`src/rtl/u_denorm_pkg.sv`:
```
// Shared constants and types for the double-to-fixed-point denormaliser.
package u_denorm_pkg;

    localparam int BIAS  = 1023;
    localparam int EXP_W = 11;
    localparam int MAN_W = 52;

    localparam int FLAG_ZERO  = 0;
    localparam int FLAG_UNDER = 1;
    localparam int FLAG_RANGE = 2;

    // Field order matches FLAG_* indices: {range, underflow, zero}.
    typedef struct packed {
        logic range_f;
        logic under_f;
        logic zero_f;
    } flags_t;

    typedef struct packed {
        logic             valid;
        logic             sign;
        logic [EXP_W-1:0] exp;
        logic [MAN_W-1:0] man;
        logic             rnd;
    } s1_t;

endpackage

```
`src/rtl/u_denorm_shift.sv`:
```
// Combinational shift/round/saturate: turns a decoded double into F = x*2^W
// (truncated or rounded half-up) plus exactly one or no flag.
module u_denorm_shift
    import u_denorm_pkg::*;
#(
    parameter int W = 105
) (
    input  logic             sign_i,
    input  logic [EXP_W-1:0] exp_i,
    input  logic [MAN_W-1:0] man_i,
    input  logic             rnd_i,
    output logic [W-1:0]     f_o,
    output flags_t           flags_o
);

    localparam int               EXT_W  = W + MAN_W + 1;
    localparam logic [EXP_W-1:0] W_E    = EXP_W'(W);
    localparam logic [EXP_W-1:0] BIAS_E = EXP_W'(BIAS);

    logic [EXP_W-1:0] shift;
    logic [EXT_W-1:0] sig_ext;
    logic [W:0]       win;
    logic [W:0]       sum;

    always_comb begin
        // NOTE: every variable gets a default before any branch, so no path infers a latch.
        shift   = BIAS_E - exp_i;
        sig_ext = {1'b1, man_i, {W{1'b0}}};
        // win = floor(x*2^(W+1)): F in win[W:1], most significant dropped bit in win[0].
        win     = (W+1)'(sig_ext >> (shift + EXP_W'(MAN_W - 1)));
        sum     = {1'b0, win[W:1]} + {{W{1'b0}}, rnd_i & win[0]};
        f_o     = sum[W] ? {W{1'b1}} : sum[W-1:0];
        flags_o = '0;

        if (sign_i || exp_i >= BIAS_E) begin
            f_o             = {W{1'b1}};
            flags_o.range_f = 1'b1;
        end else if (exp_i == '0) begin
            f_o            = '0;
            flags_o.zero_f = 1'b1;
        end else if (shift > W_E) begin
            f_o             = '0;
            flags_o.under_f = 1'b1;
        end
    end

endmodule

```
`src/rtl/u_denorm_pipe.sv`:
```
// Two-stage pipeline converting an IEEE-754 double in [0,1) into a table
// index (v_out) and fractional delta, with a downstream hold (stopin).
module u_denorm_pipe
    import u_denorm_pkg::*;
#(
    parameter int IDX_W   = 9,
    parameter int DELTA_W = 96
) (
    input  logic               clk,
    input  logic               rst_n,
    input  logic               pushin,
    input  logic [63:0]        u_in,
    input  logic               rnd,
    input  logic               stopin,
    output logic               stopout,
    output logic               pushout,
    output logic [IDX_W-1:0]   v_out,
    output logic [DELTA_W-1:0] delta,
    output logic [2:0]         flags
);

    localparam int W = IDX_W + DELTA_W;

    s1_t          s1_q, s1_d;
    logic         s2_valid_q, s2_valid_d;
    logic [W-1:0] f_q, f_d, f_calc;
    flags_t       flags_q, flags_d, flags_calc;

    u_denorm_shift #(.W(W)) u_shift (
        .sign_i  (s1_q.sign),
        .exp_i   (s1_q.exp),
        .man_i   (s1_q.man),
        .rnd_i   (s1_q.rnd),
        .f_o     (f_calc),
        .flags_o (flags_calc)
    );

    always_comb begin
        s1_d       = s1_q;
        s2_valid_d = s2_valid_q;
        f_d        = f_q;
        flags_d    = flags_q;

        // A hold freezes both stages; a pushin during a hold is dropped.
        if (!stopin) begin
            s1_d.valid = pushin;
            if (pushin) begin
                s1_d.sign = u_in[63];
                s1_d.exp  = u_in[62 -: EXP_W];
                s1_d.man  = u_in[MAN_W-1:0];
                s1_d.rnd  = rnd;
            end
            s2_valid_d = s1_q.valid;
            if (s1_q.valid) begin
                f_d     = f_calc;
                flags_d = flags_calc;
            end
        end
    end

    always_ff @(posedge clk) begin
        // NOTE: non-blocking assignments so every register samples pre-edge values.
        if (!rst_n) begin
            s1_q       <= '0;
            s2_valid_q <= 1'b0;
            f_q        <= '0;
            flags_q    <= '0;
        end else begin
            s1_q       <= s1_d;
            s2_valid_q <= s2_valid_d;
            f_q        <= f_d;
            flags_q    <= flags_d;
        end
    end

    assign stopout = stopin;
    assign pushout = s2_valid_q;
    assign v_out   = f_q[W-1:DELTA_W];
    assign delta   = f_q[DELTA_W-1:0];
    assign flags   = flags_q;

endmodule
```
`config.mk`:
```
export PLATFORM = ihp-sg13g2
export DESIGN_NAME = u_denorm_pipe
export DESIGN_NICKNAME = d
export VERILOG_FILES = /design/src/rtl/u_denorm_pkg.sv /design/src/rtl/u_denorm_shift.sv /design/src/rtl/u_denorm_pipe.sv
export SDC_FILE = /design/constraint.sdc
export NUM_CORES = 1
export LEC_CHECK = 0
export BUFFER_PORTS_ARGS = -buffer_cell sg13g2_buf_4
export CAP_MARGIN = 25
export CELL_PAD_IN_SITES_DETAIL_PLACEMENT = 1
export CELL_PAD_IN_SITES_GLOBAL_PLACEMENT = 1
export CORE_ASPECT_RATIO = 0.5
export CORE_MARGIN = 20
export CORE_UTILIZATION = 44
export DETAILED_ROUTE_END_ITERATION = 16
export PLACE_DENSITY = 0.81
export SLEW_MARGIN = 20
export SYNTH_ARGS = -nofsm -noshare
export SYNTH_HDL_FRONTEND = slang
export SYNTH_SLANG_ARGS = --single-unit
```
`constraint.sdc`:
```
create_clock -name clk -period 2.7 [get_ports clk]
set_input_delay 0.135 -clock clk [delete_from_list [all_inputs] [get_ports clk]]
set_output_delay 0.135 -clock clk [all_outputs]
set_load 0.01 [all_outputs]
```
==> results of run 1 <==
timing repair:
item,4_1_cts,5_1_grt
setup endpoints to repair,41,51
hold buffers,1,0
gates resized for setup,59,138
hold endpoints to repair,1,0
setup buffers,90,103
pin swaps,68,109
synth_stat cells:
master,n
nand2_2,1
nand3_1,54
or2_1,13
inv_1,57
and3_1,20
nor2_1,125
xor2_1,13
xnor2_1,22
or3_1,5
dfrbpq_1,175
nand2_1,140
a221oi_1,44
nand2b_1,24
a21oi_1,120
nor4_1,13
nor2_2,4
a21oi_2,6
buf_8,33
nor4_2,5
nor3_2,4
inv_2,2
a22oi_1,100
and4_1,11
tiehi,1
or4_1,4
a21o_1,31
buf_4,34
mux2_2,1
nor2b_1,40
and2_1,109
buf_1,207
nand4_1,22
o21ai_1,215
nand3b_1,9
buf_16,2
mux4_1,78
nor3_1,40
mux2_1,151
buf_2,51
state kept, by name, summed over array words and instances, names as in the netlist:
register / flops
s1_q: 66
flags: 3
f_q: 105
pushout: 1
worst max-delay path by stage:
stage / from / to / slack [ns]
2_1_floorplan: s1_q[53] / f_q[43] / 0.15
3_3_place_gp: s1_q[54] / f_q[48] / -0.14
3_5_place_dp: s1_q[54] / f_q[50] / -0.25
4_1_cts: s1_q[53] / f_q[51] / -0.06
5_1_grt: s1_q[53] / f_q[29] / -0.64
6_report: s1_q[54] / f_q[29] / -0.60
through the flow:
step	std cells	TNS, ns
2_1_floorplan	2160	0
5_1_grt	2878	-19.35
3_5_place_dp	2638	-4.98
4_1_cts	2792	-0.215
6_report	2878	-19.13
3_3_place_gp	2638	-2.37
per-layer routing:
layer   global-route usage [%]  part of all wire [%]  vias to the layer above
Metal4                    5.23                    19                      405
Metal3                    24.6                    38                     2929
Metal1                       -                     -                     8835
Metal2                    40.4                    41                    10600
Metal5                   0.899                   2.4                        -
area by class of cell:
type / count / area, um^2 / share of cell area [%]
tie: 175 / 1270 / 3.17
sequential: 175 / 8580 / 21.4
clock inverter: 15 / 81.6 / 0.204
multi-input combinational: 1424 / 17600 / 43.8
inverter: 59 / 334 / 0.832
clock buffer: 49 / 2220 / 5.54
timing repair buffer: 981 / 10000 / 25.0
worst max-delay path: cells and delay by family, from the launching register on:
| kind | cells | cell delay, ns |
|---|---|---|
| mux | 1 | 0.20 |
| simple gates | 7 | 1.16 |
| flops | 1 | 0.22 |
| compound gates | 4 | 0.68 |
| buf+inv | 8 | 0.93 |
power breakdown:
group	switching [W]	internal, W	total (W)
clock network	0.00115	0.00265	0.00380
registers	0.0000852	0.00366	0.00374
logic	0.00107	0.000817	0.00189
total	0.00231	0.00712	0.00943
cell families (layout without fill, tap and decap cells):
group / Yosys count / in the layout / synth area share [%]
other: 1 / 175 / 0.0247
xor gates and xnor gates: 35 / 35 / 1.73
DFF: 175 / 175 / 29.1
muxes: 230 / 230 / 19.5
and+or+nand+nor: 643 / 643 / 19.4
buffers and inverters: 386 / 1104 / 12.4
AOI/OAI and AO/OA: 516 / 516 / 17.8
==> key figures, run 1 <==
Layout
  • Number of diodes: 0
  • Most frequent cells in the layout: 587 x buf_1, 215 x o21ai_1, 200 x buf_4
  • Most common cell after layout, fill and taps aside: buf_1
  • Cell area after layout: 0.0401 mm^2
  • Fillers: around 4.4k
  • Fraction of layout instances using a drive strength above 1: 19.3%
  • Total Nets Final: approximately 2.9k
  • Area growth from synthesis to final layout: 36.2%
  • Fraction of the core area covered by cells at the end of the flow: 61.8%

STA
  • Worst slew slack as a fraction of its limit: 75.6%
  • Max Slew Vio Count: 0
  • Final worst-path setup slack: -0.600 ns
  • Final Hold Slack: 0.0720 ns
  • Final hold vios: 0
  • Pins over their fanout limit: 1
  • Worst-case clock skew: 0.0215 ns
  • Max Freq: 303 MHz
  • Slew at the pin with the worst max-slew slack: 0.613 ns
  • Final cycle utilization of the critical path: 122%
  • Final-report setup violation count: 51
  • Unrepaired setup endpoints after global routing: yes
  • Post-layout minimum cycle time: 3.30 ns

Detailed routing
  • Wirelength per Cell: about 48 um
  • First-iteration detailed-routing DRC count: 3453
  • Number of iterations in the first detailed-routing pass: 5
  • Final ANT Viol Nets: 0
  • Via count normalized by instance count: 7.91
  • Total DRC errors in the routed layout: 0
  • Via count: 22.8k
  • DRT Wirelength: 137 mm
  • Metal2 layer wirelength in the final routing: about 56 mm
  • Metal3 routed WL: ~53 mm
  • Sum of Metal4 wire segment lengths after detailed routing: 25.6 mm

Synth
  • Cell count after synthesis: a little under 2k
  • Proportion of netlist area held by the largest area contributor: ~29%
  • Count of distinct cell types in the synthesized netlist: 39
  • Count of warnings emitted by yosys: 1
  • Yosys reg bits: 175
  • Post-synthesis sequential area ratio: a little under 30%
  • Average cell area after synthesis: approximately 15 um^2
  • Area leader, netlist: dfrbpq_1
  • Cell Area, Synth: 0.0294 mm^2
  • Leading cell types by total area after synthesis: dfrbpq_1 29%, mux4_1 10%, mux2_1 9.3%

Die
  • Core ar.: 0.0649 mm^2
  • Tap Count: 0
  • I/O pin total: 179
  • Height of the die: about 220 um
  • Die width: 406 um
  • Std cell rows: 47
  • Die footprint: 0.0905 mm^2
  • Effective utilization at floorplan: 45.4%

Setup path
  • Kind of critical path: reg -> reg
  • Worst endpoint data arrival time: about 3.5 ns
  • Cells along the critical path: a21oi_2, buf_2, buf_2, a21o_1, nand3b_1, buf_8, buf_1, buf_1, a21oi_1, mux2_1, a22oi_1, nor4_2, nand4_1, buf_2, nor3_2, buf_1, nand3_1, buf_1, nor2_2, nor3_2
  • Top cell by count, worst path: buf_1
  • Worst reg2reg setup slack: -0.60 ns
  • R2R Path End: f_q[29]
  • Number of cells on the worst reg-to-reg path: 20
  • FF-to-FF Start: s1_q[54]
  • Required time at the worst-slack endpoint: 2.89 ns
  • Worst-path fanout max: 7
  • Startpoint type of the worst setup path: register
  • Kind of end point of the critical path: register
  • Max stage delay on crit path: about 0.3 ns
  • Critical path's slowest cell: nor4_2

Pwr
  • Power density of the placed cells: about 240 mW/mm^2
  • Final total power: 0.00943 W
  • Leakage component of the power: 1500 nW
  • Peak supply drop: 0.00669 V

CTS
  • H-Tree Level Count: 5
  • CTS tree: built
  • Number of sinks on the clock net: between 150 and 200
  • Total clock buffers created by CTS: 49
  • Root buffer cell: buf_16
  • Insertion delay to the later sink of the worst-skew pair: 0.32 ns
  • Max clock buf depth: 3
  • Clock slew at the register clock pins of the worst setup and hold paths: about 0.03 ns

Global routing
  • Antenna violations before repair: 0
  • Wire length of the first global-routing pass: around 170 mm
  • Total global routing track utilization: 17.2%
  • Vias in the first global route: about 20k
  • Total congestion overflow after global routing: 0
  • Pin count of the biggest net entering global routing: 17

Placed design
  • Setup Slack @ Placement: -0.246 ns
  • RD Place Congestion: 0.662
  • Placed inst area: 0.0354 mm^2
  • HPWL after DPL: 84.5 mm
  • Port Buffers: 178

Worst hold path
  • Beginning of the worst hold path: u_in[23]
  • Depth of the worst hold-timing path: 4
  • Hold-critical path endpoint: s1_q[24]
  • Worst min path class: in -> reg

Flow run
  • Number of max-cap violations: 0

Status
  • Result of the run: complete, but fails checks
  • Failing checks: fanout limit, setup timing
(Power assumes the default switching activity.)
==> inputs of run 2 (changes only) <==
PLACE_DENSITY = default   (was 0.81)
PLACE_DENSITY_LB_ADDON = 0.12   (was default)
RECOVER_POWER = 25   (was default)
==> run 2 against run 1 <==
Effect of this change: the flow still finishes with violations (fanout limit, setup timing); sequential cell count is the same; non-clock buffer count rose by 8; maximum frequency is 17% higher; via count down 15%; combinational power down 8%; clock skew increased by 0.0033 ns; core utilization is 0.64 points lower; worst setup slack improved by 0.47 ns; sequential power is essentially flat; global-route usage shrank 2.4 points; clock-buffer cell count unchanged.
==> key figures, run 2 (synthesized netlist as in run 1, its figures left out) <==
Status
  • Result of the run: complete, but fails checks
  • Failing checks: fanout limit, setup timing

CTS
  • H-Tree Level Count: 5
  • Max clock buf depth: 3
  • Clock slew at the register clock pins of the worst setup and hold paths: 0.02 ns
  • Number of sinks on the clock net: 175
  • Insertion delay to the later sink of the worst-skew pair: 0.31 ns
  • Root buffer cell: buf_16
  • CTS tree: built
  • Total clock buffers created by CTS: just under 50

Setup path
  • Worst-path fanout max: 8
  • Kind of end point of the critical path: register
  • R2R Path End: f_q[30]
  • Number of cells on the worst reg-to-reg path: 16
  • Startpoint type of the worst setup path: register
  • Worst endpoint data arrival time: 3.02 ns
  • Kind of critical path: reg -> reg
  • FF-to-FF Start: s1_q[54]
  • Worst reg2reg setup slack: -0.13 ns
  • Required time at the worst-slack endpoint: between 2 and 3 ns

Worst hold path
  • Beginning of the worst hold path: u_in[55]
  • Worst min path class: in -> reg
  • Hold-critical path endpoint: s1_q[56]
  • Depth of the worst hold-timing path: 4

Layout
  • Fillers: 4482
  • Area of the multi-input gates: between 0.015 and 0.02 mm^2
  • Number of standard cells in the final layout excluding fillers: approximately 2.9k
  • Number of diodes: 0
  • Area growth from synthesis to final layout: 34.8%
  • Most common cell after layout, fill and taps aside: buf_1
  • Most frequent cells in the layout: 620 x buf_1, 215 x o21ai_1, 175 x tiehi
  • Fraction of layout instances using a drive strength above 1: 16.6%
  • Total area of sequential cells: 0.00858 mm^2
  • Largest Register: f_q
  • Number of flip-flops under the largest register name: 105
  • Total Nets Final: slightly below 3k

Die
  • Die footprint: 0.0905 mm^2
  • Std cell rows: 47
  • Tap Count: 0
  • Effective utilization at floorplan: 45.4%
  • Core ar.: 0.0649 mm^2
  • I/O pin total: roughly 180
  • Die width: ~410 um
  • Height of the die: about 220 um

Pwr
  • Relative contribution of sequential cells to total power: 40.5%
  • Part of the total power dissipated in combinational logic: between 10% and 20%
  • Switching Fraction: between 20% and 30%
  • Leakage component of the power: ~1500 nW
  • Final total power: about 0.0092 W
  • Net switching power of the design: 0.00210 W
  • Cell internal pwr: 0.00711 W
  • Power density of the placed cells: 232 mW/mm^2
  • Clk pwr share: 40.6%
  • Peak supply drop: approximately 0.019 V

Detailed routing
  • Total DRC errors in the routed layout: 0
  • Wirelength per Cell: ~38 um
  • First-iteration detailed-routing DRC count: 1651
  • Final ANT Viol Nets: 0
  • Via count: 19.3k
  • Via count normalized by instance count: 6.67
  • Number of iterations in the first detailed-routing pass: 5
  • DRT Wirelength: roughly 110 mm

STA
  • Final cycle utilization of the critical path: 105%
  • Pins over their fanout limit: 1
  • Final worst-path setup slack: -0.133 ns
  • Final-report setup violation count: 32
  • Max Slew Vio Count: 0
  • Worst-case clock skew: 0.0248 ns
  • Final Hold Slack: 0.0647 ns
  • Slew at the pin with the worst max-slew slack: 0.651 ns
  • Worst slew slack as a fraction of its limit: roughly three quarters
  • Unrepaired setup endpoints after global routing: yes
  • Final hold vios: 0
  • Max Freq: 353 MHz
  • Post-layout minimum cycle time: 2.83 ns

Placed design
  • RD Place Congestion: 0.631
  • Port Buffers: roughly 180
  • Placed Cells incl. Taps: ~2.7k
  • HPWL after DPL: 86.2 mm

Global routing
  • Wire length of the first global-routing pass: 150 mm
  • Vias in the first global route: 18.6k
  • Pin count of the biggest net entering global routing: 17
  • Total global routing track utilization: ~15%
  • Antenna violations before repair: 0
  • Total congestion overflow after global routing: 0

Flow run
  • Number of max-cap violations: 0
==> run 2: cell count changes in the layout (fill, tap and decap cells not counted), moves of 4 or more <==
cell / delta
dlygate4sd2_1: +31
buf_4: -49
buf_16: -4
buf_1: +33
buf_8: -6
a21oi_2: -12
a21oi_1: +12
==> run 2: critical path: stages (launching register included) <==
cell and delay [ns]:
dfrbpq_2 0.26, a21oi_2 0.10, buf_8 0.11, xnor2_1 0.17, buf_2 0.17, nor4_2 0.24, nor2_1 0.07, a21oi_1 0.18
a221oi_1 0.23, nor4_2 0.21, buf_1 0.11, nand4_1 0.13, buf_2 0.13, nor3_2 0.18, nand3_1 0.18, mux2_1 0.19
a21oi_2 0.06
==> run 2: what timing repair did <==
action,CTS,global route
hold buffers,1,0
endpoints found under the hold margin,2,0
setup buffers,14,98
pin swaps,12,101
gates resized for setup,21,124
setup endpoints to repair,33,43
==> run 2: through the flow <==
step	worst slack [ns]	TNS [ns]	util (%)	area, um^2
3_3_place_gp	-0.123	-1.81	55.6	36100
6_report	-0.133	-1.48	61.2	39700
2_1_floorplan	0.149	0	-	30700
3_5_place_dp	-0.224	-4.73	55.6	36100
5_1_grt	-0.228	-4.38	61.2	39700
4_1_cts	0.00155	0	59.5	38600
==> run 2: final cells by class <==
class                           instances  share of cell area (%)
Sequential cell                       175                    21.6
Clock buffer                           49                    5.60
Clock inverter                         15                   0.206
Timing Repair Buffer                  989                    24.5
Inverter                               59                   0.850
Multi-Input combinational cell       1424                    44.0
Tie cell                              175                    3.20
==> run 2: how the worst max path moves through the flow <==
stage	start	to	slack [ns]	depth (start not counted)
after floorplan	s1_q[53]	f_q[43]	0.15	19
after global placement	s1_q[54]	f_q[36]	-0.12	14
after detailed placement	s1_q[54]	f_q[48]	-0.22	18
after CTS	s1_q[54]	f_q[38]	0.002	18
after global routing	s1_q[54]	f_q[30]	-0.23	18
final	s1_q[54]	f_q[30]	-0.13	16
==> run 2: per-layer routing <==
metal   wire [um]  global-route usage [%]  up-vias
Metal5       1470                   0.403        -
Metal4       9210                   0.799      119
Metal3      50100                    25.2     1185
Metal2      48300                    33.8     9101
Metal1          -                       -     8858
==> run 2: power groups by stage <==
stage	logic, W	registers (W)	clock network (W)
global route	0.00181	0.00374	0.00389
finish	0.00174	0.00373	0.00374
CTS	0.00160	0.00373	0.00377
detailed placement	0.00157	0.00375	0
global placement	0.00155	0.00375	0
floorplan	0.000965	0.00372	0
==> inputs of run 3 (changes only) <==
CELL_PAD_IN_SITES_GLOBAL_PLACEMENT = 2   (was 1)
CORE_UTILIZATION = 36   (was 44)
SYNTH_HIERARCHICAL = 1   (was default)
==> run 3 against run 2 <==
Effect of this change: the run still ends with fanout limit, setup timing unresolved; core utilization shrank 11 points; synthesized cell count grew 27%; via count rose by 19%; clock power about the same; worst hold slack better by 0.024 ns; cell area rose by 21%; sequential share of layout area down 3.7 points; critical path type unchanged; critical endpoint is now f_q[50]; highest routed layer unchanged.
==> key figures, run 3 <==
Synth
  • Leading cell types by total area after synthesis: dfrbpq_1 24%, mux2_1 15%, and2_1 11%
  • Cell Area, Synth: 0.0350 mm^2
  • Count of warnings emitted by yosys: 4
  • Post-synthesis sequential area ratio: between 20% and 30%
  • Area leader, netlist: dfrbpq_1
  • Cell count after synthesis: about 2.5k
  • Most common cell in the synthesized netlist: and2_1
  • Count of distinct cell types in the synthesized netlist: 40
  • Proportion of netlist area held by the largest area contributor: 24.5%
  • Average cell area after synthesis: 13.9 um^2
  • Ranking of synthesized cells by instance count: 409 x and2_1, 292 x mux2_1, 176 x o21ai_1, 175 x dfrbpq_1, 172 x buf_1
  • Yosys reg bits: 175
  • Most used DFF post-synth: dfrbpq_1

Global routing
  • Pin count of the biggest net entering global routing: 17
  • Wire length of the first global-routing pass: ~190 mm
  • Vias in the first global route: roughly 24k
  • Antenna violations before repair: 0
  • Total global routing track utilization: between 10% and 20%
  • Total congestion overflow after global routing: 0

Worst hold path
  • Depth of the worst hold-timing path: 3
  • Worst min path class: in -> reg

STA
  • Final cycle utilization of the critical path: 111%
  • Max Slew Vio Count: 0
  • Pins over their fanout limit: 1
  • Final hold vios: 0
  • Post-layout minimum cycle time: 3.00 ns
  • Final worst-path setup slack: -0.305 ns
  • Max Freq: 333 MHz
  • Worst-case clock skew: around 0.018 ns
  • Worst slew slack as a fraction of its limit: 79.0%
  • Unrepaired setup endpoints after global routing: yes
  • Final-report setup violation count: about 50
  • Slew at the pin with the worst max-slew slack: 0.527 ns

CTS
  • Total clock buffers created by CTS: 49
  • Number of sinks on the clock net: between 150 and 200
  • CTS tree: built
  • Clock slew at the register clock pins of the worst setup and hold paths: 0.02 ns
  • Root buffer cell: buf_16
  • Max clock buf depth: 3
  • H-Tree Level Count: 5
  • Insertion delay to the later sink of the worst-skew pair: ~0.32 ns

Die
  • Die footprint: 0.125 mm^2
  • Core ar.: 0.0949 mm^2
  • Height of the die: 261 um
  • Die width: 481 um
  • Std cell rows: 57
  • I/O pin total: ~180
  • Effective utilization at floorplan: between 30% and 40%
  • Tap Count: 0

Setup path
  • Required time at the worst-slack endpoint: 2.89 ns
  • Cells along the critical path: buf_1, and2_2, xnor2_1, buf_8, buf_2, mux2_2, or2_1, nand4_1, a221oi_1, buf_2, nor2b_2, and4_1, nand4_1, buf_2, buf_8, nor4_2, mux2_1, and2_1, mux2_1
  • Max stage delay on crit path: approximately 0.32 ns
  • Critical path buffers and inverters: 6
  • Category of cells accounting for the largest share of critical-path delay: simple AND/OR/NAND/NOR gates
  • Worst endpoint data arrival time: around 3.2 ns
  • Startpoint type of the worst setup path: register
  • Number of logic stages on the critical path including buffering: 19
  • Critical path's slowest cell: a221oi_1
  • Kind of critical path: reg -> reg
  • Worst-path fanout max: 8
  • Number of cells on the worst reg-to-reg path: 19
  • Kind of end point of the critical path: register
  • Top cell by count, worst path: buf_2

Layout
  • Number of diodes: 0
  • Fraction of layout instances using a drive strength above 1: 16.3%
  • Most common cell after layout, fill and taps aside: buf_1
  • Area growth from synthesis to final layout: 36.8%
  • Number of flip-flops under the largest register name: 105
  • Number of standard cells in the final layout excluding fillers: 3751
  • Largest Register: f_q
  • Total Nets Final: 3807
  • Most frequent cells in the layout: 895 x buf_1, 406 x and2_1, 283 x mux2_1

Pwr
  • Power density of the placed cells: 199 mW/mm^2
  • Peak supply drop: 0.00598 V
  • Leakage component of the power: approximately 2900 nW

Detailed routing
  • Wirelength per Cell: 34.6 um
  • First-iteration detailed-routing DRC count: 1612
  • Number of iterations in the first detailed-routing pass: 5
  • DRT Wirelength: 130 mm
  • Via count: 23.0k
  • Total DRC errors in the routed layout: 0
  • Final ANT Viol Nets: 0
  • Via count normalized by instance count: slightly above 6

Status
  • Result of the run: complete, but fails checks
  • Failing checks: fanout limit, setup timing

Placed design
  • HPWL after DPL: 109 mm
  • Setup Slack @ Placement: -0.511 ns
  • Placed Cells incl. Taps: 3520
  • RD Place Congestion: around 0.63
  • Port Buffers: ~180

Flow run
  • Number of max-cap violations: 0
-- run 3: changes by cell type after synthesis, sizes merged, moves of 21 or more --
cell | before | now
and2 | 109 | 409
mux2 | 152 | 292
buf | 327 | 367
mux4 | 78 | 38
o21ai | 215 | 176
nand2b | 24 | 56
or2 | 13 | 45
a221oi | 44 | 68
nor3 | 44 | 68
nor2b | 40 | 63
inv | 59 | 38
-- run 3: cell families (layout without fill, tap and decap cells) --
| family | after synthesis | in the layout | share of synthesized area, % |
|---|---|---|---|
| buf+inv | 405 | 1458 | 12.0 |
| xor+xnor | 17 | 17 | 0.705 |
| mux | 330 | 330 | 19.3 |
| flops | 175 | 175 | 24.5 |
| simple gates | 1116 | 1116 | 29.2 |
| other cells | 1 | 175 | 0.0207 |
| compound gates | 480 | 480 | 14.4 |
-- run 3: metrics by stage --
stage	hold slack [ns]	util, %	setup TNS (ns)	cell area (um^2)	total power [W]
floorplan	0.241	-	0	36300	0.00480
global placement	0.292	45.8	-14.11	43500	0.00561
detailed placement	0.292	45.8	-17.83	43500	0.00564
CTS	0.0354	49.9	-2.84	47400	0.00951
global route	0.0435	50.5	-14.81	47900	0.00985
finish	0.0884	50.5	-10.38	47900	0.00953
-- run 3: timing repair --
action	CTS	global route
setup buffers	124	50
setup endpoints to repair	50	68
gates resized for setup	115	72
pin swaps	89	50
endpoints found under the hold margin	2	0
hold buffers	3	0
-- run 3: power by group --
group | internal (W) | switching [W]
Sequential | 0.00361 | 0.0000499
Clock | 0.00265 | 0.00110
Combinational | 0.000957 | 0.00116
-- run 3: area by class of cell --
cell class	instances	area (um^2)
timing repair buffer	1356	12800
multi-input combinational	1943	22700
clock buffer	49	2220
sequential	175	8580
inverter	38	214
tie	175	1270
clock inverter	15	81.6
fill	6925	47000
-- run 3: routing by layer --
metal	global-route usage (%)	share of wire, %	vias to the layer above	routed length [um]
Metal1	-	-	11200	-
Metal5	0.332	0.85	-	1110
Metal4	0.910	6.4	76	8330
Metal3	23.5	49	951	63200
Metal2	27.9	44	10800	57100
-- run 3: worst paths after layout --
check	from	endpoint	slack [ns]
setup / recovery	s1_q[53]	f_q[50]	-0.30
hold / removal	u_in[25]	s1_q[26]	0.09
setup reg to reg	s1_q[53]	f_q[50]	-0.30
hold reg to reg	pushout	pushout	0.29
-- run 3: worst register-to-register path, stage by stage, from the launching register on --
cell      delay (ns)
dfrbpq_2        0.21
buf_1           0.09
and2_2          0.13
xnor2_1         0.15
buf_8           0.12
buf_2           0.10
mux2_2          0.16
or2_1           0.12
nand4_1         0.17
a221oi_1        0.32
buf_2           0.16
nor2b_2         0.11
and4_1          0.19
nand4_1         0.13
buf_2           0.12
buf_8           0.09
nor4_2          0.14
mux2_1          0.20
and2_1          0.08
mux2_1          0.11
